--- src/rtl/serial_pkg.sv ---
// Shared definitions for the serial frame scheduler and the transmitter it feeds.
// Frame layout: start bit, destination, data count, then the data bits LSB first.
package serial_pkg;

  typedef enum logic [2:0] {
    ST_IDLE,
    ST_START,
    ST_ADDR,
    ST_CNT,
    ST_DATA,
    ST_WAIT_DONE
  } state_t;

  localparam int ADDR_W   = 2;
  localparam int CNT_W    = 4;
  localparam int DATA_MAX = 16;

  localparam logic START_BIT  = 1'b0;
  localparam logic IDLE_LEVEL = 1'b1;

endpackage

--- src/rtl/rr_arbiter4.sv ---
// Four-way round-robin arbiter: combinational winner, registered search pointer.
// The search starts at the requester after the last one granted.
module rr_arbiter4 (
  input  logic       clk,
  input  logic       rst,
  input  logic [3:0] req,
  input  logic       grant_en,
  output logic [3:0] win_onehot,
  output logic [1:0] win_idx,
  output logic       any_req
);

  logic [1:0] ptr_q;
  logic [1:0] ptr_d;
  logic [1:0] cand;
  logic       found;

  always_comb begin
    win_idx = 2'd0;
    found   = 1'b0;
    cand    = 2'd0;
    for (int k = 0; k < 4; k++) begin
      cand = ptr_q + 2'(k);
      if (!found && req[cand]) begin
        win_idx = cand;
        found   = 1'b1;
      end
    end
  end

  assign any_req = |req;

  genvar gi;
  generate
    for (gi = 0; gi < 4; gi++) begin : g_onehot
      assign win_onehot[gi] = any_req && (win_idx == 2'(gi));
    end
  endgenerate

  always_comb begin
    ptr_d = ptr_q;
    if (grant_en && any_req) begin
      ptr_d = win_idx + 2'd1;
    end
  end

  always_ff @(posedge clk) begin
    if (rst) begin
      ptr_q <= 2'd0;
    end else begin
      ptr_q <= ptr_d;
    end
  end

endmodule

--- src/rtl/serial_frame_scheduler.sv ---
// Shares one serial transmitter between four requesters: arbitrates, latches the
// winner's fields, serialises the frame and waits for the transmitter's Done.
module serial_frame_scheduler
  import serial_pkg::*;
#(
  parameter int DONE_TIMEOUT = 32
) (
  input  logic        clk,
  input  logic        rst,
  input  logic        clkEn,
  input  logic [3:0]  req,
  input  logic [7:0]  dst,
  input  logic [15:0] len,
  input  logic [63:0] data,
  input  logic        Done,
  output logic        SerOut,
  output logic [3:0]  gnt,
  output logic        busy,
  output logic        timeoutErr
);

  localparam int TMO_W = $clog2(DONE_TIMEOUT + 1);

  state_t                state_q, state_d;
  logic [ADDR_W-1:0]     dst_q, dst_d;
  logic [CNT_W-1:0]      len_q, len_d;
  logic [DATA_MAX-1:0]   data_q, data_d;
  logic [3:0]            bit_cnt_q, bit_cnt_d;
  logic [TMO_W-1:0]      tmo_cnt_q, tmo_cnt_d;
  logic                  ser_out_q, ser_out_d;
  logic [3:0]            gnt_q, gnt_d;
  logic                  busy_q, busy_d;
  logic                  tmo_err_q, tmo_err_d;

  logic [ADDR_W-1:0]     dst_arr  [4];
  logic [CNT_W-1:0]      len_arr  [4];
  logic [DATA_MAX-1:0]   data_arr [4];

  logic [3:0]            win_onehot;
  logic [1:0]            win_idx;
  logic                  any_req;
  logic                  grant_fire;
  logic [1:0]            cnt_idx;

  genvar gi;
  generate
    for (gi = 0; gi < 4; gi++) begin : g_fields
      assign dst_arr[gi]  = dst[gi*ADDR_W +: ADDR_W];
      assign len_arr[gi]  = len[gi*CNT_W +: CNT_W];
      assign data_arr[gi] = data[gi*DATA_MAX +: DATA_MAX];
    end
  endgenerate

  assign grant_fire = clkEn && (state_q == ST_IDLE) && any_req;

  rr_arbiter4 u_arb (
    .clk        (clk),
    .rst        (rst),
    .req        (req),
    .grant_en   (grant_fire),
    .win_onehot (win_onehot),
    .win_idx    (win_idx),
    .any_req    (any_req)
  );

  // Count field goes out MSB first while bit_cnt runs upward.
  assign cnt_idx = 2'd2 - bit_cnt_q[1:0];

  always_comb begin
    state_d   = state_q;
    dst_d     = dst_q;
    len_d     = len_q;
    data_d    = data_q;
    bit_cnt_d = bit_cnt_q;
    tmo_cnt_d = tmo_cnt_q;
    ser_out_d = ser_out_q;
    gnt_d     = 4'd0;
    tmo_err_d = 1'b0;

    case (state_q)
      ST_IDLE: begin
        ser_out_d = IDLE_LEVEL;
        if (grant_fire) begin
          dst_d     = dst_arr[win_idx];
          len_d     = len_arr[win_idx];
          data_d    = data_arr[win_idx];
          gnt_d     = win_onehot;
          bit_cnt_d = 4'd0;
          tmo_cnt_d = '0;
          ser_out_d = START_BIT;
          state_d   = ST_START;
        end
      end

      ST_START: begin
        if (clkEn) begin
          ser_out_d = dst_q[ADDR_W-1];
          bit_cnt_d = 4'd0;
          state_d   = ST_ADDR;
        end
      end

      ST_ADDR: begin
        if (clkEn) begin
          if (bit_cnt_q == 4'd0) begin
            ser_out_d = dst_q[0];
            bit_cnt_d = 4'd1;
          end else begin
            ser_out_d = len_q[CNT_W-1];
            bit_cnt_d = 4'd0;
            state_d   = ST_CNT;
          end
        end
      end

      ST_CNT: begin
        if (clkEn) begin
          if (bit_cnt_q < 4'd3) begin
            ser_out_d = len_q[cnt_idx];
            bit_cnt_d = bit_cnt_q + 4'd1;
          end else if (len_q == 4'd0) begin
            ser_out_d = IDLE_LEVEL;
            tmo_cnt_d = '0;
            state_d   = ST_WAIT_DONE;
          end else begin
            ser_out_d = data_q[0];
            bit_cnt_d = 4'd0;
            state_d   = ST_DATA;
          end
        end
      end

      ST_DATA: begin
        if (clkEn) begin
          if (bit_cnt_q == (len_q - 4'd1)) begin
            ser_out_d = IDLE_LEVEL;
            tmo_cnt_d = '0;
            state_d   = ST_WAIT_DONE;
          end else begin
            ser_out_d = data_q[bit_cnt_q + 4'd1];
            bit_cnt_d = bit_cnt_q + 4'd1;
          end
        end
      end

      ST_WAIT_DONE: begin
        ser_out_d = IDLE_LEVEL;
        // Done is honoured on every clk edge, not only enabled ones.
        if (Done) begin
          tmo_cnt_d = '0;
          state_d   = ST_IDLE;
        end else if (clkEn) begin
          if (tmo_cnt_q == TMO_W'(DONE_TIMEOUT - 1)) begin
            tmo_err_d = 1'b1;
            tmo_cnt_d = '0;
            state_d   = ST_IDLE;
          end else begin
            tmo_cnt_d = tmo_cnt_q + TMO_W'(1);
          end
        end
      end

      default: begin
        ser_out_d = IDLE_LEVEL;
        state_d   = ST_IDLE;
      end
    endcase

    busy_d = (state_d != ST_IDLE);
  end

  always_ff @(posedge clk) begin
    if (rst) begin
      state_q   <= ST_IDLE;
      dst_q     <= '0;
      len_q     <= '0;
      data_q    <= '0;
      bit_cnt_q <= 4'd0;
      tmo_cnt_q <= '0;
      ser_out_q <= IDLE_LEVEL;
      gnt_q     <= 4'd0;
      busy_q    <= 1'b0;
      tmo_err_q <= 1'b0;
    end else begin
      state_q   <= state_d;
      dst_q     <= dst_d;
      len_q     <= len_d;
      data_q    <= data_d;
      bit_cnt_q <= bit_cnt_d;
      tmo_cnt_q <= tmo_cnt_d;
      ser_out_q <= ser_out_d;
      gnt_q     <= gnt_d;
      busy_q    <= busy_d;
      tmo_err_q <= tmo_err_d;
    end
  end

  assign SerOut     = ser_out_q;
  assign gnt        = gnt_q;
  assign busy       = busy_q;
  assign timeoutErr = tmo_err_q;

endmodule

--- config.mk ---
export PLATFORM = asap7
export DESIGN_NAME = serial_frame_scheduler
export DESIGN_NICKNAME = d
export VERILOG_FILES = /design/src/rtl/serial_pkg.sv /design/src/rtl/rr_arbiter4.sv /design/src/rtl/serial_frame_scheduler.sv
export SDC_FILE = /design/constraint.sdc
export NUM_CORES = 1
export LEC_CHECK = 0
export ABC_CLOCK_PERIOD_IN_PS = 503
export BUFFER_PORTS_ARGS = -buffer_cell BUFx2_ASAP7_75t_R
export CAP_MARGIN = 25
export CORE_ASPECT_RATIO = 1.2
export CORE_MARGIN = 1
export CORE_UTILIZATION = 50
export CORNER = WC
export CTS_BUF_LIST = BUFx16f_ASAP7_75t_R
export DETAILED_ROUTE_END_ITERATION = 6
export PLACE_DENSITY = 0.79
export SKIP_LAST_GASP = 1
export SLEW_MARGIN = 20
export SYNTH_ARGS = -nofsm -noshare
export SYNTH_HDL_FRONTEND = slang
export SYNTH_SLANG_ARGS = --single-unit
--- constraint.sdc ---
# times in ps, capacitances in fF
create_clock -name clk -period 503 [get_ports clk]
set_input_delay 150.9 -clock clk [delete_from_list [all_inputs] [get_ports clk]]
set_output_delay 150.9 -clock clk [all_outputs]
set_load 0.5 [all_outputs]
==> results of run 1 <==
==> final cells by class <==
type	count	area [µm²]	area share, %
Sequential cell	44	12.83	20.22
Inverter	33	1.443	2.274
Multi-Input combinational cell	309	34.50	54.35
Clock inverter	1	0.05832	0.09189
Clock buffer	6	1.925	3.032
Tap cell	80	2.333	3.676
Timing Repair Buffer	135	10.38	16.36
==> registers in the layout, indices dropped and copies added (netlist names) <==
name,flops
len_q,4
tmo_cnt_q,6
bit_cnt_q,4
busy,1
gnt,4
u_arb.ptr_q,2
data_q,16
SerOut,1
timeoutErr,1
dst_q,2
state_q,3
==> per-stage QoR <==
| stage | power (mW) | worst slack, ps | instance area [µm²] | hold WS [ps] | std cells |
|---|---|---|---|---|---|
| global placement | 0.1997 | 1.645 | 61.48 | 100.8 | 601 |
| global route | 0.3046 | 20.13 | 63.47 | 105.7 | 608 |
| floorplan | 0.1771 | 5.700 | 51.72 | 95.70 | 423 |
| detailed placement | 0.2013 | 0.1946 | 61.48 | 100.1 | 601 |
| CTS | 0.2962 | 36.08 | 63.47 | 101.4 | 608 |
| finish | 0.2955 | 31.04 | 63.47 | 101.0 | 608 |
==> worst max-delay path by stage <==
| stage | slack (ps) | from | end |
|---|---|---|---|
| finish | 31 | state_q[2] | tmo_cnt_q[2] |
| global route | 20 | state_q[2] | tmo_cnt_q[2] |
| global placement | 2 | req[0] | tmo_cnt_q[2] |
| CTS | 36 | state_q[2] | tmo_cnt_q[2] |
| floorplan | 6 | req[0] | tmo_cnt_q[5] |
| detailed placement | 0.2 | req[0] | tmo_cnt_q[2] |
==> cell usage after synthesis (all sizes together), types with 4 or more instances <==
master / number
AND2: 32
AND3: 15
NOR2: 16
OA21: 18
DFFHQN: 44
NAND2: 14
OA211: 13
AND4: 15
OR2: 29
AO21: 35
INV: 33
OAI21: 25
AO32: 4
AO221: 6
XNOR2: 4
OR4: 7
OR3: 11
BUF: 37
AOI221: 24
AOI21: 25
==> report_power, final <==
group          switching (mW)  leakage (nW)  internal [mW]
logic                  0.0491           605         0.0498
clock network          0.0317          43.1         0.0645
registers             0.00617           119         0.0935
==> per-layer routing <==
layer  global-route usage (%)  vias up  routed length, µm
M1                          -     1740                  -
M2                      19.65     2194                376
M3                      18.76      268                560
M4                      3.796       61                114
M5                      3.941        0                 63
M6                          0        0                  0
M7                          0        -                  0
==> kinds of logic after synthesis <==
group	synth area share (%)
buffers and inverters	8.524
DFF	24.84
and+or+nand+nor	25.57
AOI/OAI and AO/OA	39.20
xor gates and xnor gates	1.863
==> worst register-to-register path, stage delays in order, from the launching register on <==
cell and delay [ps]:
DFFHQNx1 126, INVx1 65, OA211x2 78, OA33x2 56
OA21x2 39, OA211x2 60, OAI22x1 22
==> flow_results.xml, run 1 <==
<?xml version="1.0" encoding="UTF-8"?>
<metrics>
  <group name="status">
    <metric name="run_status" unit="">finished, final reports clean</metric>
  </group>
  <group name="critical_path">
    <metric name="regToRegEndpoint" unit="">tmo_cnt_q[2]</metric>
    <metric name="element_type_at_the_critical_path_start" unit="">register</metric>
    <metric name="r2r-start" unit="">state_q[2]</metric>
    <metric name="critical_path_cell_count" unit="">6</metric>
    <metric name="path_cells" unit="">INVx1 &gt; OA211x2 &gt; OA33x2 &gt; OA21x2 &gt; OA211x2 &gt; OAI22x1</metric>
    <metric name="regToRegSetupSlack" unit="ps">31</metric>
    <metric name="timing.critical_path.max_delay_family" unit="">compound AO/OA/AOI/OAI gates</metric>
    <metric name="cpMaxStageDelayCell" unit="">DFFHQNx1</metric>
    <metric name="end_kind" unit="">register</metric>
    <metric name="cp.buffers_inverters" unit="">1</metric>
    <metric name="reg2regPathDepth" unit="">6</metric>
    <metric name="crit_arrival" unit="ps">503</metric>
    <metric name="worst-path-max-fanout" unit="">8</metric>
    <metric name="critical_path_s_most_frequent_cell" unit="">OA211x2</metric>
    <metric name="critical_path_class" unit="">reg2reg</metric>
    <metric name="timing.critical_path.slowest_cell_delay" unit="ps">126</metric>
    <metric name="worst-endpoint-required" unit="ps">534</metric>
  </group>
  <group name="final_layout">
    <metric name="leading_cell_types_in_the_layout_fill_and_taps_excluded" unit="">122 x BUFx2, 44 x DFFHQNx1, 35 x AO21x1</metric>
    <metric name="fill_cells" unit="">524</metric>
    <metric name="antenna-diode-count" unit="">0</metric>
    <metric name="post_layout_utilization_of_the_core" unit="%">63.64</metric>
    <metric name="syn_to_final_growth" unit="%">22.86</metric>
    <metric name="final_net_count" unit="">624</metric>
    <metric name="layout_commonest_cell" unit="">BUFx2</metric>
    <metric name="drive_gt1_share" unit="%">48.11</metric>
  </group>
  <group name="clocking">
    <metric name="tritoncts" unit="">done</metric>
    <metric name="htreeDepth" unit="">2</metric>
    <metric name="worst_setup_hold_path_clk_slew" unit="ps">16</metric>
    <metric name="numCtsBuffers" unit="">5</metric>
    <metric name="worst_skew_pair.late_latency" unit="ps">57</metric>
    <metric name="cts_resized" unit="">0</metric>
    <metric name="number_of_setup_buffers_added_after_cts" unit="">0</metric>
    <metric name="root_buffer" unit="">BUFx16f</metric>
    <metric name="clock_sinks" unit="">44</metric>
    <metric name="clock_tree.buffer_depth" unit="">2</metric>
    <metric name="cts-hold-fix-buffers" unit="">0</metric>
  </group>
  <group name="yosys">
    <metric name="synth.top_cell.area_share" unit="%">24.84</metric>
    <metric name="synthArstFlopShare" unit="%">0</metric>
    <metric name="ys.warnings.count" unit="">1</metric>
    <metric name="seq_area_frac_synth" unit="%">24.84</metric>
    <metric name="synth.top_cells.by_area" unit="">DFFHQNx1 25%, AOI221x1 9.5%, AO21x1 5.9%</metric>
    <metric name="synth_area_leader_cell" unit="">DFFHQNx1</metric>
    <metric name="mappedNetlistArea" unit="µm²">51.66</metric>
    <metric name="avgSynthCellArea" unit="µm²">0.1221</metric>
    <metric name="synth_cells" unit="">423</metric>
    <metric name="yosys.cell_types.count" unit="">39</metric>
    <metric name="synth.ff_latch_count" unit="">44</metric>
    <metric name="syn_nets" unit="">519</metric>
    <metric name="synthFlopType" unit="">DFFHQNx1</metric>
  </group>
  <group name="sta">
    <metric name="slew_worst_pin" unit="ps">162.1</metric>
    <metric name="finalMaxSlewViolations" unit="">0</metric>
    <metric name="maxSlewHeadroom" unit="%">49.35</metric>
    <metric name="period_share" unit="%">93.83</metric>
    <metric name="setup_viol_count_final" unit="">0</metric>
    <metric name="max_freq" unit="GHz">2.119</metric>
    <metric name="timing.setup.tns" unit="ps">0</metric>
    <metric name="grt_setup_unrepaired" unit="">no</metric>
    <metric name="min_period" unit="ps">472.0</metric>
    <metric name="hold_viol_final" unit="">0</metric>
    <metric name="timing.clock.skew" unit="ps">3.790</metric>
  </group>
  <group name="run">
    <metric name="max_cap_violations" unit="">0</metric>
  </group>
  <group name="die">
    <metric name="cell_row_count" unit="">40</metric>
    <metric name="die_h" unit="µm">13.13</metric>
    <metric name="die_width" unit="µm">11.28</metric>
    <metric name="design.portCount" unit="">103</metric>
    <metric name="floorplan.die_area" unit="µm²">148.1</metric>
    <metric name="initial_utilization" unit="%">51.80</metric>
    <metric name="core_area" unit="µm²">99.73</metric>
  </group>
  <group name="place">
    <metric name="numPortBuffers" unit="">102</metric>
    <metric name="detailed_place_hpwl" unit="µm">907.9</metric>
    <metric name="gp_congestion" unit="">0.5850</metric>
  </group>
  <group name="pwr">
    <metric name="p_leak" unit="nW">767.9</metric>
    <metric name="power.density_cell_area" unit="nW/µm²">4657</metric>
    <metric name="vdd_drop_max" unit="mV">2.566</metric>
  </group>
  <group name="grt">
    <metric name="grt_pass1_wl" unit="µm">1864</metric>
    <metric name="final_global_route_overflow_total" unit="">0</metric>
    <metric name="via_count_of_the_first_global_routing_pass" unit="">4185</metric>
    <metric name="grt_start_max_net_pins" unit="">37</metric>
    <metric name="grt.total_usage" unit="%">9.439</metric>
  </group>
  <group name="route">
    <metric name="drt_iter0_drcs" unit="">100</metric>
    <metric name="post_drt_wl_per_cell" unit="µm">1.834</metric>
    <metric name="finalWirelength" unit="µm">1115</metric>
    <metric name="route.vias.total" unit="">4263</metric>
    <metric name="post_drt_via_cell_ratio" unit="">7.012</metric>
    <metric name="drt_drc_violations_left" unit="">0</metric>
    <metric name="drt_pass1_iterations" unit="">6</metric>
    <metric name="route.antenna.remaining_nets" unit="">0</metric>
  </group>
  <group name="worst_hold_path">
    <metric name="min-delay-start" unit="">data_q[1]</metric>
    <metric name="hold_class" unit="">reg2reg</metric>
    <metric name="worst_hold_path.num_cells" unit="">2</metric>
    <metric name="hold_path_end" unit="">data_q[1]</metric>
  </group>
</metrics>
Power figures use the tool's default switching activity.
==> run 2, diff against run 1 <==
CELL_PAD_IN_SITES_DETAIL_PLACEMENT = 0   (was default)
CELL_PAD_IN_SITES_GLOBAL_PLACEMENT = 2   (was default)
CORE_UTILIZATION = 31   (was 50)
PLACE_DENSITY = default   (was 0.79)
PLACE_DENSITY_LB_ADDON = 0.1   (was default)
SETUP_SLACK_MARGIN = 50.0   (was default)
==> run 2 against run 1 <==
Core utilization fell by 24 points. Power fell by 2.1%. Clock skew fell by 0.66 ps. Fmax rose by 4.4%. First-iteration DRC count fell by 44%. Die area rose by 50%. Worst hold slack got worse by 0.30 ps. Via count fell by 1.4%. Non-clock buffer count rose by 8. Routed wire length rose by 15%. Sequential power barely moved.
==> flow_results.xml, run 2 (synthesized netlist as in run 1, its figures left out) <==
<?xml version="1.0" encoding="UTF-8"?>
<metrics>
  <group name="final_layout">
    <metric name="layout_commonest_cell" unit="">BUFx2</metric>
    <metric name="drive_gt1_share" unit="%">49.35</metric>
    <metric name="fill_cells" unit="">858</metric>
    <metric name="reg.largest.list" unit="">data_q: 16 flops, tmo_cnt_q: 6 flops</metric>
    <metric name="largest_register_ff_count" unit="">16</metric>
    <metric name="antenna-diode-count" unit="">0</metric>
    <metric name="final_net_count" unit="">632</metric>
    <metric name="syn_to_final_growth" unit="%">25.99</metric>
    <metric name="stdcell_area" unit="µm²">65.09</metric>
    <metric name="leading_cell_types_in_the_layout_fill_and_taps_excluded" unit="">121 x BUFx2, 43 x DFFHQNx1, 35 x AO21x1</metric>
    <metric name="top_register" unit="">data_q</metric>
  </group>
  <group name="die">
    <metric name="initial_utilization" unit="%">31.40</metric>
    <metric name="core_area" unit="µm²">164.5</metric>
    <metric name="die_h" unit="µm">16.14</metric>
    <metric name="floorplan.die_area" unit="µm²">222.5</metric>
    <metric name="cell_row_count" unit="">52</metric>
    <metric name="design.portCount" unit="">103</metric>
    <metric name="die_width" unit="µm">13.78</metric>
  </group>
  <group name="critical_path">
    <metric name="worst-endpoint-required" unit="ps">532</metric>
    <metric name="end_kind" unit="">register</metric>
    <metric name="crit_arrival" unit="ps">481</metric>
    <metric name="element_type_at_the_critical_path_start" unit="">input port</metric>
    <metric name="worst-path-max-fanout" unit="">6</metric>
    <metric name="critical_path_class" unit="">in2reg</metric>
  </group>
  <group name="pwr">
    <metric name="internal-power" unit="mW">0.2003</metric>
    <metric name="power.density_cell_area" unit="nW/µm²">4446</metric>
    <metric name="power" unit="mW">0.2893</metric>
    <metric name="power_frac_seq" unit="%">34.5</metric>
    <metric name="power.share.combinational" unit="%">35.3</metric>
    <metric name="p_leak" unit="nW">789.3</metric>
    <metric name="power_switching_share" unit="%">30.49</metric>
    <metric name="share_clk_of_total_power" unit="%">30.2</metric>
    <metric name="vdd_drop_max" unit="mV">1.677</metric>
    <metric name="total_switching_power" unit="mW">0.08823</metric>
  </group>
  <group name="route">
    <metric name="drt_pass1_iterations" unit="">4</metric>
    <metric name="route.antenna.remaining_nets" unit="">0</metric>
    <metric name="post_drt_via_cell_ratio" unit="">6.559</metric>
    <metric name="finalWirelength" unit="µm">1279</metric>
    <metric name="drt_iter0_drcs" unit="">56</metric>
    <metric name="post_drt_wl_per_cell" unit="µm">1.995</metric>
    <metric name="drt_drc_violations_left" unit="">0</metric>
    <metric name="route.vias.total" unit="">4204</metric>
  </group>
  <group name="sta">
    <metric name="min_period" unit="ps">452.2</metric>
    <metric name="timing.clock.skew" unit="ps">3.129</metric>
    <metric name="maxSlewHeadroom" unit="%">52.53</metric>
    <metric name="period_share" unit="%">89.89</metric>
    <metric name="slew_worst_pin" unit="ps">151.9</metric>
    <metric name="timing.setup.tns" unit="ps">0</metric>
    <metric name="hold_viol_final" unit="">0</metric>
    <metric name="max_freq" unit="GHz">2.212</metric>
    <metric name="grt_setup_unrepaired" unit="">yes</metric>
    <metric name="finalMaxSlewViolations" unit="">0</metric>
    <metric name="setup_viol_count_final" unit="">0</metric>
    <metric name="final_critical_path_setup_slack" unit="ps">50.84</metric>
  </group>
  <group name="grt">
    <metric name="final_global_route_overflow_total" unit="">0</metric>
    <metric name="via_count_of_the_first_global_routing_pass" unit="">4296</metric>
    <metric name="grt_pass1_wl" unit="µm">2061</metric>
    <metric name="grt.total_usage" unit="%">7.128</metric>
    <metric name="grt_start_max_net_pins" unit="">37</metric>
  </group>
  <group name="clocking">
    <metric name="cts-hold-fix-buffers" unit="">0</metric>
    <metric name="htreeDepth" unit="">2</metric>
    <metric name="tritoncts" unit="">done</metric>
    <metric name="root_buffer" unit="">BUFx16f</metric>
    <metric name="worst_setup_hold_path_clk_slew" unit="ps">16</metric>
    <metric name="clock_tree.buffer_depth" unit="">2</metric>
    <metric name="numCtsBuffers" unit="">5</metric>
    <metric name="worst_skew_pair.late_latency" unit="ps">57</metric>
    <metric name="clock_sinks" unit="">44</metric>
  </group>
  <group name="place">
    <metric name="detailed_place_hpwl" unit="µm">1054</metric>
    <metric name="gp_congestion" unit="">0.5361</metric>
    <metric name="preCtsSetupSlack" unit="ps">-16.24</metric>
    <metric name="numPortBuffers" unit="">102</metric>
    <metric name="post_dp_cell_area" unit="µm²">62.66</metric>
  </group>
  <group name="run">
    <metric name="max_cap_violations" unit="">0</metric>
  </group>
  <group name="worst_hold_path">
    <metric name="hold_class" unit="">reg2reg</metric>
  </group>
  <group name="status">
    <metric name="run_status" unit="">finished, final reports clean</metric>
  </group>
</metrics>
-- run 2: cell count changes in the layout (fill, tap and decap cells not counted), sizes merged --
cell and delta:
INV +2, BUF +7
-- run 2: path summary, 6_finish.rpt --
check                                   from           end  slack [ps]  cells past startpoint
worst max-delay path                  req[2]  tmo_cnt_q[2]          51                      7
worst min-delay path               data_q[9]     data_q[9]         101                      2
worst max register to register  bit_cnt_q[0]        SerOut          56                      7
worst min register to register     data_q[9]     data_q[9]         101                      2
-- run 2: per-layer routing --
| layer | wire length, µm | vias to the layer above | share of wire [%] | track usage, % |
|---|---|---|---|---|
| M1 | - | 1757 | - | - |
| M2 | 519 | 2232 | 41 | 15.04 |
| M3 | 612 | 168 | 48 | 14.17 |
| M4 | 93 | 47 | 7.3 | 2.967 |
| M5 | 54 | 0 | 4.2 | 2.565 |
| M6 | 0 | 0 | 0 | 0 |
| M7 | 0 | - | 0 | 0 |
-- run 2: area by class of cell --
class                   count  area, µm²  share of cell area (%)
multi-input cells         309      34.57                   53.11
flip-flops and latches     44      12.85                   19.74
repair buffers            143      11.42                   17.54
well taps                 104      3.033                   4.659
clock buffers               5      1.604                   2.464
inverters                  33      1.443                   2.218
clock inverters             3     0.1750                  0.2688
-- run 2: power by group through the flow --
| stage | clock, mW | sequential [mW] | combinational [mW] |
|---|---|---|---|
| floorplan | 0 | 0.100 | 0.0768 |
| CTS | 0.0884 | 0.100 | 0.103 |
| global route | 0.0903 | 0.100 | 0.109 |
| global placement | 0 | 0.102 | 0.102 |
| finish | 0.0873 | 0.0998 | 0.102 |
| detailed placement | 0 | 0.102 | 0.102 |
-- run 2: stage by stage --
stage	hold WS, ps	cells	utilization (%)
floorplan	95.70	423	-
global placement	100.6	630	38.09
detailed placement	99.90	630	38.09
CTS	101.1	638	39.37
global route	107.6	641	39.56
finish	100.7	641	39.56
-- run 2: what timing repair did --
action / CTS / global route
endpoints found under the setup margin: 3 / 7
gates resized for setup: 10 / 4
pin swaps: 5 / 6
setup buffers: 0 / 3
-- run 2: worst max-delay path: stages --
cell	delay, ps
BUFx3	23
OR4x1	69
OA211x2	55
OA33x2	56
OA21x2	41
OA211x2	62
OAI22x1	22
